--- src/rtl/maze_pkg.sv ---
// Shared encodings and grid defaults for the maze move sequencer.
package maze_pkg;

  typedef enum logic [2:0] {
    MV_STOP    = 3'd0,
    MV_FORWARD = 3'd1,
    MV_LEFT    = 3'd2,
    MV_RIGHT   = 3'd3,
    MV_U_TURN  = 3'd4
  } move_e;

  typedef enum logic [1:0] {
    HD_N = 2'd0,
    HD_E = 2'd1,
    HD_S = 2'd2,
    HD_W = 2'd3
  } heading_e;

  typedef enum logic [1:0] {
    ST_IDLE,
    ST_ISSUE,
    ST_WAIT,
    ST_DONE
  } state_e;

  localparam int unsigned MAZE_ROWS    = 9;
  localparam int unsigned MAZE_COLS    = 9;
  localparam int unsigned MAZE_START_R = 4;
  localparam int unsigned MAZE_START_C = 0;
  localparam int unsigned MAZE_EXIT_R  = 4;
  localparam int unsigned MAZE_EXIT_C  = 8;

  // Heading after the rotation part of a move; FORWARD keeps the heading.
  function automatic heading_e rotate(input heading_e h, input logic [2:0] code);
    logic [1:0] delta;
    case (code)
      MV_LEFT:   delta = 2'd3;
      MV_RIGHT:  delta = 2'd1;
      MV_U_TURN: delta = 2'd2;
      default:   delta = 2'd0;
    endcase
    return heading_e'(h + delta);
  endfunction

endpackage

--- src/rtl/maze_cmd_fifo.sv ---
// Synchronous show-ahead FIFO buffering explorer move commands.
module maze_cmd_fifo #(
  parameter int unsigned DEPTH = 4,
  parameter int unsigned WIDTH = 3
) (
  input  logic             clk,
  input  logic             rst_n,
  input  logic             push,
  input  logic [WIDTH-1:0] push_data,
  input  logic             pop,
  output logic [WIDTH-1:0] pop_data,
  output logic             full,
  output logic             empty
);

  localparam int unsigned AW = $clog2(DEPTH);

  logic [WIDTH-1:0] mem [DEPTH];
  logic [AW:0]      wr_ptr;
  logic [AW:0]      rd_ptr;
  logic             push_en;
  logic             pop_en;

  assign push_en = push && !full;
  assign pop_en  = pop && !empty;

  // Extra pointer MSB distinguishes full from empty when the indices match.
  assign empty = (wr_ptr == rd_ptr);
  assign full  = (wr_ptr[AW] != rd_ptr[AW]) && (wr_ptr[AW-1:0] == rd_ptr[AW-1:0]);
  assign pop_data = mem[rd_ptr[AW-1:0]];

  always_ff @(posedge clk) begin
    if (!rst_n) begin
      wr_ptr <= '0;
      rd_ptr <= '0;
    end else begin
      if (push_en) wr_ptr <= wr_ptr + (AW+1)'(1);
      if (pop_en)  rd_ptr <= rd_ptr + (AW+1)'(1);
    end
  end

  always_ff @(posedge clk) begin
    if (push_en) mem[wr_ptr[AW-1:0]] <= push_data;
  end

endmodule

--- src/rtl/maze_move_sequencer.sv ---
// Issues buffered explorer moves to the motion executor and tracks bot pose.
// Optional executor watchdog enabled by defining WATCHDOG_EN.
module maze_move_sequencer
  import maze_pkg::*;
#(
  parameter int unsigned FIFO_DEPTH     = 4,
  parameter int unsigned ROWS           = MAZE_ROWS,
  parameter int unsigned COLS           = MAZE_COLS,
  parameter int unsigned START_R        = MAZE_START_R,
  parameter int unsigned START_C        = MAZE_START_C,
  parameter int unsigned EXIT_R         = MAZE_EXIT_R,
  parameter int unsigned EXIT_C         = MAZE_EXIT_C,
  parameter int unsigned TIMEOUT_CYCLES = 255
) (
  input  logic       clk,
  input  logic       rst_n,
  input  logic       cmd_valid,
  input  logic [2:0] cmd,
  output logic       cmd_ready,
  output logic       exec_start,
  output logic [2:0] exec_cmd,
  input  logic       exec_done,
  output logic [3:0] pos_row,
  output logic [3:0] pos_col,
  output logic [1:0] heading,
  output logic [3:0] deadend_cnt,
  output logic       at_exit,
  output logic       busy,
  output logic       err
);

  localparam logic signed [4:0] ROWS_S   = 5'(ROWS);
  localparam logic signed [4:0] COLS_S   = 5'(COLS);
  localparam logic [3:0]        START_R4 = 4'(START_R);
  localparam logic [3:0]        START_C4 = 4'(START_C);
  localparam logic [3:0]        EXIT_R4  = 4'(EXIT_R);
  localparam logic [3:0]        EXIT_C4  = 4'(EXIT_C);

  if (FIFO_DEPTH < 2 || (FIFO_DEPTH & (FIFO_DEPTH - 1)) != 0 || TIMEOUT_CYCLES < 1) begin : g_bad_param
    $error("maze_move_sequencer: FIFO_DEPTH must be a power of two >= 2, TIMEOUT_CYCLES >= 1");
  end

  state_e     state;
  heading_e   hd_q;
  logic [3:0] row_q;
  logic [3:0] col_q;
  logic [3:0] dead_q;

  logic       fifo_full;
  logic       fifo_empty;
  logic [2:0] head;
  logic       push;
  logic       pop;

  assign cmd_ready = !fifo_full && (state != ST_DONE);
  assign push      = cmd_valid && cmd_ready;
  assign pop       = (state == ST_IDLE) && !fifo_empty;
  assign busy      = !fifo_empty || (state != ST_IDLE);

  maze_cmd_fifo #(
    .DEPTH (FIFO_DEPTH),
    .WIDTH (3)
  ) u_fifo (
    .clk       (clk),
    .rst_n     (rst_n),
    .push      (push),
    .push_data (cmd),
    .pop       (pop),
    .pop_data  (head),
    .full      (fifo_full),
    .empty     (fifo_empty)
  );

  // Candidate pose for the move being executed; signed 5-bit catches -1 and overflow.
  heading_e          new_hd;
  logic signed [4:0] nr;
  logic signed [4:0] nc;
  logic              in_bounds;
  logic              hits_exit;

  always_comb begin
    new_hd = rotate(hd_q, exec_cmd);
    nr     = $signed({1'b0, row_q});
    nc     = $signed({1'b0, col_q});
    case (new_hd)
      HD_N:    nr = nr - 5'sd1;
      HD_E:    nc = nc + 5'sd1;
      HD_S:    nr = nr + 5'sd1;
      default: nc = nc - 5'sd1;
    endcase
    in_bounds = (nr >= 5'sd0) && (nr < ROWS_S) && (nc >= 5'sd0) && (nc < COLS_S);
    hits_exit = in_bounds && (nr[3:0] == EXIT_R4) && (nc[3:0] == EXIT_C4);
  end

`ifdef WATCHDOG_EN
  localparam int unsigned WD_W = $clog2(TIMEOUT_CYCLES + 1);
  logic [WD_W-1:0] wd_q;
`endif

  always_ff @(posedge clk) begin
    if (!rst_n) begin
      state      <= ST_IDLE;
      row_q      <= START_R4;
      col_q      <= START_C4;
      hd_q       <= HD_E;
      dead_q     <= '0;
      at_exit    <= 1'b0;
      err        <= 1'b0;
      exec_start <= 1'b0;
      exec_cmd   <= '0;
`ifdef WATCHDOG_EN
      wd_q       <= '0;
`endif
    end else begin
      exec_start <= 1'b0;
      if (exec_done && state != ST_WAIT) err <= 1'b1;

      case (state)
        ST_IDLE: begin
          if (!fifo_empty) begin
            case (head)
              MV_STOP: state <= ST_DONE;
              MV_FORWARD, MV_LEFT, MV_RIGHT, MV_U_TURN: begin
                exec_cmd   <= head;
                exec_start <= 1'b1;
                state      <= ST_ISSUE;
              end
              default: err <= 1'b1;
            endcase
          end
        end

        ST_ISSUE: begin
          state <= ST_WAIT;
`ifdef WATCHDOG_EN
          wd_q  <= '0;
`endif
        end

        ST_WAIT: begin
          if (exec_done) begin
            hd_q <= new_hd;
            if (exec_cmd == MV_U_TURN && dead_q != 4'hF) dead_q <= dead_q + 4'd1;
            // Off-grid moves still turn the bot but leave the cell unchanged.
            if (in_bounds) begin
              row_q <= nr[3:0];
              col_q <= nc[3:0];
            end else begin
              err <= 1'b1;
            end
            if (hits_exit) begin
              at_exit <= 1'b1;
              state   <= ST_DONE;
            end else begin
              state   <= ST_IDLE;
            end
          end
`ifdef WATCHDOG_EN
          else if (wd_q == WD_W'(TIMEOUT_CYCLES - 1)) begin
            err   <= 1'b1;
            state <= ST_DONE;
          end else begin
            wd_q  <= wd_q + WD_W'(1);
          end
`endif
        end

        default: state <= ST_DONE;
      endcase
    end
  end

  assign pos_row     = row_q;
  assign pos_col     = col_q;
  assign heading     = hd_q;
  assign deadend_cnt = dead_q;

endmodule

--- config.mk ---
export PLATFORM = ihp-sg13g2
export DESIGN_NAME = maze_move_sequencer
export DESIGN_NICKNAME = d
export VERILOG_FILES = /design/src/rtl/maze_pkg.sv /design/src/rtl/maze_cmd_fifo.sv /design/src/rtl/maze_move_sequencer.sv
export SDC_FILE = /design/constraint.sdc
export NUM_CORES = 1
export LEC_CHECK = 0
export ABC_CLOCK_PERIOD_IN_PS = 4600
export BUFFER_PORTS_ARGS = -buffer_cell sg13g2_buf_2
export CAP_MARGIN = 10
export CELL_PAD_IN_SITES_DETAIL_PLACEMENT = 0
export CELL_PAD_IN_SITES_GLOBAL_PLACEMENT = 1
export CORE_UTILIZATION = 51
export CTS_BUF_LIST = sg13g2_buf_16
export DETAILED_ROUTE_END_ITERATION = 8
export GPL_TIMING_DRIVEN = 0
export HOLD_SLACK_MARGIN = 0.12
export PLACE_DENSITY_LB_ADDON = 0.1
export SYNTH_ARGS = -nofsm -noshare
export SYNTH_HDL_FRONTEND = slang
export SYNTH_HIERARCHICAL = 1
export SYNTH_SLANG_ARGS = --single-unit
--- constraint.sdc ---
create_clock -name clk -period 4.6 [get_ports clk]
set_input_delay 0.69 -clock clk [delete_from_list [all_inputs] [get_ports clk]]
set_output_delay 0.69 -clock clk [all_outputs]
set_load 0.01 [all_outputs]
==> Yosys cells after proc, flatten, opt, wreduce, memory -nomap -nowiden <==
Memories as Yosys holds them, arrays and structs flattened. A register that Yosys moved wholly into a read port is not among the register bits.
Cells that the tools add are included.
{ "op_classes": {"n_shift": 0, "n_lt_le_gt_ge": 4, "n_mul": 0, "n_div": 0, "eq_ne": 22, "n_reduce_logical": 30, "muxes": 19, "bitwise": 3, "addsub": 8} }
{ "op_table": {"columns": ["op", "count"], "rows": [
  ["$pmux 5 s2", 2],
  ["$reduce_and 3->1", 5],
  ["$logic_and 1x1->1", 13],
  ["$eq 3x2->1 const B", 4],
  ["$pmux 2 s3", 2],
  ["$add 4x1->5 const B", 2],
  ["$ge 5x1->1 const B", 2],
  ["$lt 5x5->1 const B", 2],
  ["$mux 2", 5],
  ["$sub 4x1->5 const B", 2],
  ["$mux 1", 8],
  ["$ne 2x2->1 const B", 4],
  ["$add 3x1->3 const B", 2],
  ["$eq 3x3->1 const B", 2],
  ["$reduce_or 5->1", 1],
  ["$add 4x1->4 const B", 1],
  ["$eq 2x1->1 const B", 2],
  ["$eq 2x2->1 const B", 2],
  ["$eq 4x3->1 const B", 1],
  ["$eq 4x4->1 const B", 1],
  ["$logic_not 2->1", 2],
  ["$ne 4x4->1 const B", 1],
  ["$pmux 2 s2", 1],
  ["$reduce_or 4->1", 1],
  ["15 further kinds", 18]
]} }
{ "totals": {"inputBits": 7, "ramBits": 12, "regBits": 28, "output_inout_bits": 22, "latch_bits": 0, "n_memories": 1, "mem_bits_ro": 0, "word_cells": 98} }
{ "memory_table": {"columns": ["memory", "depth", "width", "read_ports", "rd_ports_with_merged_regs", "write_ports", "line", "rtl"], "rows": [
  ["u_fifo.mem", 4, 3, 1, 1, 1, "maze_cmd_fifo.sv:18", "logic [WIDTH-1:0] mem [DEPTH];"]
]} }

==> Depth between registers and ports, before layout <==
Gate-level depths: netlist of run 1.
{ "depth": {"ltp_word": 14, "depth_mapped": 10, "depth_no_buf": 8} }

==> Cells and area by module <==
Netlist of run 1, hierarchy kept.
{ "modules_own_cells": {"columns": ["mod", "instances", "cells_per_inst", "area_per_inst_um2"], "rows": [
  ["maze_move_sequencer", 1, 207, 2969.9],
  ["maze_cmd_fifo", 1, 71, 1712.8]
]} }

==> Least setup slack after synthesis of run 1 <==
No wires, ideal clock.
{ "synth_timing": {"path_type": "flip-flop to flip-flop", "from": "register exec_cmd[1]", "to": "register row_q[2] (netlist: pos_row[2])", "slack_ps": 2935, "stages_incl_launch_ff": 10, "arrival_time_ps": 1543, "setup_ps": 122, "t_required_ps": 4478, "period_less_slack_ps": 1665, "cell_sequence": "dfrbpq_1 -> nor2b_2 -> nand2b_2 -> o21ai_1 -> xnor2_1 -> or4_1 -> nand4_1 -> buf_4 -> nor4_1 -> mux2_1"} }
{ "synth_via": {"elab_chain_len": 10} }
{ "synth_lines": {"columns": ["element", "line", "rtl"], "rows": [
  ["start: declaration", "maze_move_sequencer.sv:21", "output logic [2:0] exec_cmd,"],
  ["start signal: assignment", "maze_move_sequencer.sv:110", "exec_cmd <= '0;"],
  ["start signal: assignment", "maze_move_sequencer.sv:124", "exec_cmd <= head;"],
  ["$eq 3x3->1 or $eq 3x2->1 (tied branches)", "maze_pkg.sv:36", "case (code)"],
  ["$pmux 2 s3 *", "maze_pkg.sv:36", null],
  ["$add 2x2->2 *", "maze_pkg.sv:42", "return heading_e'(h + delta);"],
  ["$eq 2x2->1 or $logic_not 2->1 (tied branches)", "maze_move_sequencer.sv:85", "case (new_hd)"],
  ["$reduce_or 2->1 (no line) or $pmux 5 s2 (tied branches)", null, null],
  ["$pmux 5 s2, or another cell as far along", "maze_move_sequencer.sv:85", null],
  ["$ge 5x1->1 or $logic_and 1x1->1 (tied branches)", "maze_move_sequencer.sv:91", "in_bounds = (nr >= 5'sd0) && (nr < ROWS_S) && (nc >= 5'sd0) && (nc < COLS_S);"],
  ["$logic_and 1x1->1 (2 in series)", "maze_move_sequencer.sv:91", null],
  ["$reduce_and 3->1 (no line)", null, null],
  ["end signal: assignment", "maze_move_sequencer.sv:146", "row_q <= nr[3:0];"],
  ["end: declaration", "maze_move_sequencer.sv:45", "logic [3:0] row_q;"]
]} }
Mark *: on every way between the ends. The rest lies on a longest branch, timed or not.
A chain may end at the register's enable or synchronous reset.

==> Final worst setup path of run 1 <==
Ends and elaborated chain as after synthesis.

==> results_dict.tcl, run 1 <==
set metrics [dict create \
    initial_core_util 0.5404 \
    cts.repair.resized 0 \
    period_minus_slack_ns 2.144 \
    hold_viol 0 \
    hp-class "flip-flop to flip-flop" \
    cts_buffers 9 \
    max_stage_delay_ns 0.34 \
    setup_tns_ns 0 \
    gr-usage-all-layers 0.07026 \
    irDropWorstVdd_uv 1621 \
    critical_path_arrival_ns 2.19 \
    synth_top_area_share 0.4394 \
    viasPerCell 5.743 \
    synth_cells 278 \
    area_growth_pct 23.05 \
    htree_levels 3 \
    r2r_start "exec_cmd[1]$_SDFFE_PN0P_" \
    grt_pass1_vias 2262 \
    fp.dieH_um 130.8 \
    layout_common_cells "dfrbpq_1, tiehi, buf_2, mux2_1, nor2_1" \
    antenna_cells 0 \
    fillers 452 \
    rsz0062_at_grt "no" \
    crit_chain "nor2b_2 -> nand2b_2 -> o21ai_1 -> xnor2_1 -> or4_1 -> nand4_1 -> buf_4 -> buf_1 -> nor4_1 -> mux2_1" \
    setup_viol_count_final 0 \
    ys_warn_count 4 \
    nWellTaps 0 \
    status "completed" \
    drt-wirelength-per-cell_um 22.29 \
    vias 2148 \
    design.core.area_um2 8666 \
    die_x_um 130.8 \
    drive_gt1_frac 0.1578 \
    overflow 0 \
    grt_pass1_wl_mm 13.57 \
    timing.rr.end "pos_row[2]$_SDFFE_PN1P_" \
    cts_sinks 42 \
    io_pins 29 \
    cp_data_required_time_ns 4.64 \
    fin_crit_sh 0.4662 \
    path_buf_inv 2 \
    slew_headroom 0.8559 \
    path_class "flip-flop to flip-flop" \
    drt_iter0_drc 96 \
    rrSetupSlack_ns 2.46 \
    ys_top_cells_by_area "dfrbpq_1, mux2_1, nor2_1, and2_1, nand2_1" \
    gp_congestion 0.4999 \
    synth_cell_types 37 \
    worstRegToRegCells 10 \
    fin_skew_ns 0.003422 \
    route.detailed.drc 0 \
    fanout_violations 0 \
    p_leak_nw 213.1 \
    path_clk_slew_ns 0.02 \
    drv_slew 0 \
    holdBufCountCts 0 \
    worstSkewPairLatency_ns 0.16 \
    critical_path.startpoint_type "flip-flop" \
    cts_tree "done" \
    dp_hpwl_mm 6.269 \
    yosysTopAreaCell "dfrbpq_1" \
    wirelength_mm 8.335 \
    ys_seq_elements 42 \
    antenna_found_initial 0 \
    grt_max_degree 9 \
    crit_fanout 8 \
    dieArea_um2 17120 \
    num_rows 24 \
    drv_cap 0 \
    p_per_area_nw_per_um2 217.1 \
    startpoint "exec_cmd[1]$_SDFFE_PN0P_" \
    cts_setup_buffers 0 \
    fin_nets 377 \
    clk_path_buf_depth 2 \
    syn_area_per_cell_um2 16.85 \
    root_buffer "buf_16" \
    place_ws_ns 2.453 \
    crit_family "simple AND/OR/NAND/NOR gates" \
    antenna_left 0 \
    max_freq_ghz 0.4664 \
    hold_slack_ns 0.2952 \
    layout_setup_ws_ns 2.456 \
    ys_seq_area_frac 0.4394 \
    worstSetupPathDepth 10 \
    worst_path_max_delay_cell "xnor2_1" \
    io_buffers 28 \
    endpoint "pos_row[2]$_SDFFE_PN1P_" \
    worst_pin_slew_ns 0.3613 \
    netlist_area_um2 4683 \
    first_pass_iters 4 \
    end_kind "flip-flop" \
]
-- routing by layer --
layer	wire length, um	share of wire	track usage
Metal4	50	0.0060	0
Metal2	4335	0.52	0.1651
Metal5	7	0.00084	0
Metal3	3943	0.47	0.1211
-- worst reg2reg max path: cells and delay by family (launching register included) --
family	cells	stage delay (ns)
and+or+nand+nor	5	0.85
AOI/OAI and AO/OA	1	0.14
xor gates and xnor gates	1	0.34
DFF	1	0.23
muxes	1	0.21
buffers and inverters	2	0.25
-- registers in the layout (all words and copies together), names as in the netlist, named ones only --
name           count
pos_row            4
err                1
state              2
u_fifo/rd_ptr      3
u_fifo/mem        12
exec_cmd           3
pos_col            4
u_fifo/wr_ptr      3
heading            2
deadend_cnt        4
exec_start         1
at_exit            1
-- through the flow --
step,power (mW),utilization,instance area (um2),instances
finish,1.251,0.6650,5763,374
CTS,1.258,0.6650,5763,374
floorplan,0.7745,-,4973,318
detailed placement,0.8431,0.6141,5322,359
global route,1.302,0.6650,5763,374
global placement,0.8315,0.6032,5227,346
-- report_power, final --
| part | internal (mW) | switching [mW] |
|---|---|---|
| combinational | 0.116 | 0.118 |
| clock | 0.288 | 0.121 |
| sequential | 0.575 | 0.0329 |
| total | 0.979 | 0.272 |
-- synth_stat cells --
master and n:
a21o_1 4, a21oi_1 15, a221oi_1 3, a22oi_1 6, and2_1 16, and3_1 3
and4_1 1, buf_1 4, buf_2 1, buf_4 7, dfrbpq_1 42, inv_1 15
mux2_1 25, mux2_2 2, mux4_1 3, nand2_1 19, nand2b_1 4, nand2b_2 1
nand3_1 9, nand4_1 2, nor2_1 23, nor2b_1 7, nor2b_2 1, nor3_1 9
nor3_2 3, nor4_1 10, nor4_2 1, o21ai_1 13, or2_1 2, or2_2 1
or3_1 3, or3_2 4, or4_1 5, or4_2 1, tiehi 2, xnor2_1 8
xor2_1 3
-- worst min-delay path by stage --
stage	start	endpoint	slack [ns]	depth (start not counted)
6_report	at_exit$_SDFFE_PN0P_	at_exit$_SDFFE_PN0P_	0.30	2
3_5_place_dp	at_exit$_SDFFE_PN0P_	at_exit$_SDFFE_PN0P_	0.29	2
5_1_grt	at_exit$_SDFFE_PN0P_	at_exit$_SDFFE_PN0P_	0.33	2
3_3_place_gp	at_exit$_SDFFE_PN0P_	at_exit$_SDFFE_PN0P_	0.29	2
4_1_cts	at_exit$_SDFFE_PN0P_	at_exit$_SDFFE_PN0P_	0.30	2
2_1_floorplan	at_exit$_SDFFE_PN0P_	at_exit$_SDFFE_PN0P_	0.30	2
-- logic make-up after synthesis --
group / synth area share
AO/OA/AOI/OAI: 0.08829
multiplexers: 0.1298
flip-flops: 0.4394
other: 0.003100
AND/OR/NAND/NOR: 0.2581
XOR/XNOR: 0.03410
buffers and inverters: 0.04727
-- final cells by class --
class	instances	area (um2)	share of cell area
timing repair buffer	41	348.4	0.06045
buffer	12	139.7	0.02424
tie	42	304.8	0.05290
sequential	42	2058	0.3571
clock inverter	6	32.66	0.005668
inverter	15	81.65	0.01417
clock buffer	9	408.2	0.07084
multi-input combinational	207	2390	0.4147
Power figures use the tool's default switching activity.
==> inputs of run 2 (changes only) <==
ABC_AREA = 1   (was default)
ABC_CLOCK_PERIOD_IN_PS = 2020   (was 4600)
CORE_UTILIZATION = 46   (was 51)
clock period = 2.02 ns   (was 4.6 ns; I/O delays follow)
==> results_dict.tcl, run 2 <==
set metrics [dict create \
    status "completed" \
    hold_viol 0 \
    htree_levels 3 \
    first_pass_iters 4 \
    grt_most_used_layer "Metal2" \
    p_leak_nw 275.7 \
    io_buffers 28 \
    layout_common_cells "nand2_1, inv_1, tiehi, dfrbpq_1, nor2_1" \
    fin_crit_sh 0.9999 \
    nWellTaps 0 \
    largest_reg_flops 12 \
    grt_pass1_vias 2334 \
    drive_gt1_frac 0.2013 \
    max_stage_delay_ns 0.20 \
    root_buffer "buf_16" \
    gp_congestion 0.4732 \
    drv_slew 0 \
    crit_top_cell "nand2_2" \
    endpoint "pos_row[1]$_SDFFE_PN0P_" \
    synth_cells 349 \
    hold_slack_ns 0.2875 \
    initial_core_util 0.4810 \
    synth_comb_area_leader "simple AND/OR/NAND/NOR gates" \
    setup_viol_count_final 0 \
    worstSkewPairLatency_ns 0.16 \
    die_x_um 137.3 \
    dieArea_um2 18840 \
    drv_cap 0 \
    ys_top_cells_by_area "dfrbpq_1, nand2_1, a21oi_1, nor2_1, inv_1" \
    setup_tns_ns 0 \
    worst_pin_slew_ns 0.2505 \
    hp-class "flip-flop to flip-flop" \
    route.detailed.drc 0 \
    max_freq_ghz 0.4951 \
    synth_common_cells "nand2_1, dfrbpq_1, inv_1" \
    place_ws_ns -0.2377 \
    fin_nets 460 \
    use_metal2 0.1721 \
    io_pins 29 \
    cp_data_required_time_ns 2.06 \
    path_class "flip-flop to flip-flop" \
    crit_fanout 8 \
    synth_cell_types 30 \
    fanout_violations 0 \
    end_kind "flip-flop" \
    synthMuxAreaShare 0 \
    vias 2376 \
    slew_headroom 0.9001 \
    holdBufCountCts 0 \
    worstRegToRegCells 21 \
    cts_sinks 42 \
    mostFrequentLayoutCell "nand2_1" \
    worst_path_max_delay_cell "dfrbpq_2" \
    fp.dieH_um 137.3 \
    dp_hpwl_mm 6.607 \
    critical_path_arrival_ns 2.06 \
    antenna_left 0 \
    p_per_area_nw_per_um2 656.6 \
    synth_top_area_share 0.4278 \
    timing.rr.end "pos_row[1]$_SDFFE_PN0P_" \
    clk_path_buf_depth 2 \
    irDropWorstVdd_uv 9086 \
    synth-compound-area-share 0.1082 \
    cts_tree "done" \
    metal3_usage 0.09276 \
    ys_seq_elements 42 \
    synth-xor-area-share 0.04225 \
    synth-simple-area-share 0.3342 \
    wirelength_mm 8.586 \
    gr-usage-all-layers 0.06368 \
    antenna_found_initial 0 \
    grt_max_degree 9 \
    drt-wirelength-per-cell_um 18.79 \
    drt_iter0_drc 133 \
    critical_path.startpoint_type "flip-flop" \
    cts_buffers 9 \
    dp_cells 425 \
    area_growth_pct 25.76 \
    num_rows 26 \
    layout_setup_ws_ns 0.0002232 \
    design.core.area_um2 10000 \
    path_clk_slew_ns 0.02 \
    grt_pass1_wl_mm 13.80 \
    r2r_start "exec_cmd[1]$_SDFFE_PN0P_" \
    antenna_cells 0 \
    ys.flop_type "dfrbpq_1" \
    overflow 0 \
    period_minus_slack_ns 2.020 \
    yosysTopAreaCell "dfrbpq_1" \
    rsz0062_at_grt "yes" \
    netlist_area_um2 4810 \
    ys_seq_area_frac 0.4278 \
    syn_area_per_cell_um2 13.78 \
    metal4_usage 0 \
    post-synth-top-count-cell "nand2_1" \
    fin_skew_ns 0.001907 \
    viasPerCell 5.199 \
    rrSetupSlack_ns 0.0002 \
    startpoint "exec_cmd[1]$_SDFFE_PN0P_" \
    instances_no_fill 457 \
    ys_warn_count 4 \
    crit_chain "buf_2 -> xor2_1 -> nand2_2 -> nand2b_2 -> nand2_2 -> buf_1 -> nand2_2 -> xnor2_1 -> nor2_1 -> nand2_1 -> nand2_1 -> nand2_1 -> nand2_2 -> xnor2_1 -> nand2_2 -> nor3_2 -> buf_8 -> buf_16 -> nand2_2 -> nand2_2 -> nor2b_2" \
]
-- run 2: layout make-up --
type / count / area, um2
buffer: 9 / 163.3
clock buffer: 9 / 408.2
clock inverter: 6 / 32.66
fill: 575 / 3952
inverter: 43 / 248.6
multi-input combinational: 253 / 2348
sequential: 42 / 2061
tie: 42 / 304.8
timing repair buffer: 53 / 482.6
-- run 2: worst max-delay path: cells and delay by family, from the launching register on --
kind | cells | cell delay [ns]
and+or+nand+nor | 14 | 0.98
xor gates and xnor gates | 3 | 0.36
buffers and inverters | 4 | 0.35
DFF | 1 | 0.20
-- run 2: cell families (layout without fill, tap and decap cells) --
| logic type | after synthesis | after routing |
|---|---|---|
| AND/OR/NAND/NOR | 184 | 184 |
| AO/OA/AOI/OAI | 55 | 55 |
| XOR/XNOR | 14 | 14 |
| buffers and inverters | 52 | 120 |
| other | 2 | 42 |
| flip-flops | 42 | 42 |
-- run 2: per-layer routing --
metal   up-vias  wire length [um]
Metal5        -                 0
Metal4        0               135
Metal3       34              3426
Metal2     1016              5025
Metal1     1326                 -
-- run 2: worst min-delay path by stage --
| stage | from | endpoint | cells past startpoint |
|---|---|---|---|
| detailed placement | u_fifo/mem[2][2]$_DFFE_PP_ | u_fifo/mem[2][2]$_DFFE_PP_ | 2 |
| CTS | u_fifo/mem[2][2]$_DFFE_PP_ | u_fifo/mem[2][2]$_DFFE_PP_ | 2 |
| global route | u_fifo/mem[3][1]$_DFFE_PP_ | u_fifo/mem[3][1]$_DFFE_PP_ | 2 |
| floorplan | u_fifo/mem[0][0]$_DFFE_PP_ | u_fifo/mem[0][0]$_DFFE_PP_ | 2 |
| finish | u_fifo/mem[1][1]$_DFFE_PP_ | u_fifo/mem[1][1]$_DFFE_PP_ | 2 |
| global placement | u_fifo/mem[2][2]$_DFFE_PP_ | u_fifo/mem[2][2]$_DFFE_PP_ | 2 |
-- run 2: timing repair --
| action | in CTS | in global routing |
|---|---|---|
| pin swaps | 1 | 12 |
| resized for setup | 6 | 9 |
| setup buffers | 4 | 13 |
| setup endpoints to repair | 8 | 9 |
-- run 2: per-stage QoR --
step,cell area [um2],total power [mW],util
6_report,6049,3.972,0.6049
5_1_grt,6049,4.222,0.6049
4_1_cts,5900,3.916,0.5900
3_5_place_dp,5412,2.950,0.5412
3_3_place_gp,5354,2.907,0.5354
2_1_floorplan,5100,2.611,-
-- run 2: where the power goes --
group          switching [mW]  total [mW]  internal [mW]
Clock                   0.275       0.931          0.655
Sequential              0.126        1.59           1.46
Combinational           0.837        1.46          0.618
Total                    1.24        3.97           2.73
==> inputs of run 3 (changes only) <==
CORE_MARGIN = 24   (was default)
==> results_dict.tcl, run 3 (same netlist as run 2, synthesis figures left out) <==
set metrics [dict create \
    status "completed" \
    viasPerCell 5.120 \
    drt-wirelength-per-cell_um 19.51 \
    worst_path_max_delay_cell "dfrbpq_2" \
    max_stage_delay_ns 0.21 \
    p_leak_nw 281.9 \
    wirelength_mm 8.780 \
    design.core.area_um2 10050 \
    total_power_mw 3.979 \
    drv_slew 0 \
    grt_pass1_vias 2410 \
    worstSkewPairLatency_ns 0.16 \
    grt_pass1_wl_mm 14.29 \
    crit_fanout 8 \
    instances_no_fill 450 \
    crit_chain "inv_2 -> nand3_1 -> nand2_2 -> nand2_2 -> nand2b_2 -> nand2_2 -> nor2_2 -> nand2_2 -> a21oi_2 -> nor2b_2 -> o21ai_1 -> nand3_1 -> nand2_2 -> nor2_2 -> nor3_2 -> buf_8 -> buf_16 -> nand2_2 -> nand2_2 -> nor2b_2" \
    htree_levels 3 \
    setup_tns_ns 0 \
    drive_gt1_frac 0.2067 \
    layout_setup_ws_ns 0.07649 \
    p_per_area_nw_per_um2 662.7 \
    largest_reg_flops 12 \
    rrSetupSlack_ns 0.08 \
    root_buffer "buf_16" \
    first_pass_iters 4 \
    layout_common_cells "nand2_1, inv_1, tiehi, dfrbpq_1, nor2_1" \
    cts_sinks 42 \
    worst_pin_slew_ns 0.2448 \
    dp_hpwl_mm 6.873 \
    place_ws_ns -0.2536 \
    cts_buffers 9 \
    holdBufCountCts 0 \
    vias 2304 \
    fin_nets 453 \
    drv_cap 0 \
    die_x_um 150.3 \
    fin_skew_ns 0.002117 \
    gp_congestion 0.4760 \
    irDropWorstVdd_uv 6246 \
    mostFrequentLayoutCell "nand2_1" \
    dp_cells 425 \
    setup_viol_count_final 0 \
    grt_max_degree 9 \
    initial_core_util 0.4787 \
    hold_viol 0 \
    nWellTaps 0 \
    path_class "flip-flop to flip-flop" \
    period_minus_slack_ns 1.944 \
    crit_top_cell "nand2_2" \
    clk_path_buf_depth 2 \
    fanout_violations 0 \
    dieArea_um2 22580 \
    rsz0062_at_grt "yes" \
    io_buffers 28 \
    slew_headroom 0.9024 \
    num_rows 26 \
    max_freq_ghz 0.5145 \
    antenna_found_initial 0 \
    drt_iter0_drc 102 \
    area_growth_pct 24.82 \
    fp.dieH_um 150.3 \
    hp-class "flip-flop to flip-flop" \
    io_pins 29 \
    critical_path.startpoint_type "flip-flop" \
    gr-usage-all-layers 0.05614 \
    overflow 0 \
    fin_crit_sh 0.9621 \
    antenna_cells 0 \
    antenna_left 0 \
    end_kind "flip-flop" \
    route.detailed.drc 0 \
    cts_tree "done" \
    critical_path_arrival_ns 1.99 \
    cp_data_required_time_ns 2.06 \
    path_clk_slew_ns 0.02 \
    hold_slack_ns 0.2874 \
]
[run 3: cell count changes in the layout (fill, tap and decap cells not counted), sizes merged]
cell / delta
buf: -7
[run 3: layer usage]
layer | vias up | wire [um] | track usage
Metal2 | 973 | 4602 | 0.1356
Metal1 | 1312 | - | -
Metal5 | - | 0 | 0
Metal4 | 0 | 128 | 0
Metal3 | 19 | 4049 | 0.09362
[run 3: metrics by stage]
| step | util | instance area, um2 |
|---|---|---|
| after floorplan | - | 5100 |
| after CTS | 0.5854 | 5882 |
| after detailed placement | 0.5386 | 5412 |
| after global routing | 0.5975 | 6004 |
| after global placement | 0.5329 | 5354 |
| final | 0.5975 | 6004 |
[run 3: path summary, 6_finish.rpt]
kind                              startpoint                    endpoint  cells after the start
setup / recovery    exec_cmd[2]$_SDFFE_PN0P_     pos_row[1]$_SDFFE_PN0P_                     20
hold reg to reg   u_fifo/mem[1][2]$_DFFE_PP_  u_fifo/mem[1][2]$_DFFE_PP_                      2
hold / removal    u_fifo/mem[1][2]$_DFFE_PP_  u_fifo/mem[1][2]$_DFFE_PP_                      2
setup reg to reg    exec_cmd[2]$_SDFFE_PN0P_     pos_row[1]$_SDFFE_PN0P_                     20
[run 3: area by class of cell]
type	count	area, um2
fill	587	4044
multi-input combinational	253	2346
sequential	42	2063
timing repair buffer	46	442.7
clock buffer	9	408.2
tie	42	304.8
inverter	43	243.1
buffer	9	163.3
clock inverter	6	32.66
[run 3: power by group]
part	switching (mW)	internal, mW
Clock	0.279	0.656
Sequential	0.124	1.46
Combinational	0.840	0.619
Total	1.24	2.74
[run 3: what timing repair did]
action / CTS / global route
setup endpoints to repair: 8 / 20
gates resized for setup: 7 / 9
setup buffers: 1 / 9
endpoints found under the hold margin: 0 / 0
pin swaps: 0 / 14
[run 3: critical path, delay by kind of cell, from the launching register on]
family,cells,cell delay [ns]
simple gates,15,1.19
buf+inv,3,0.21
flops,1,0.21
compound gates,2,0.20
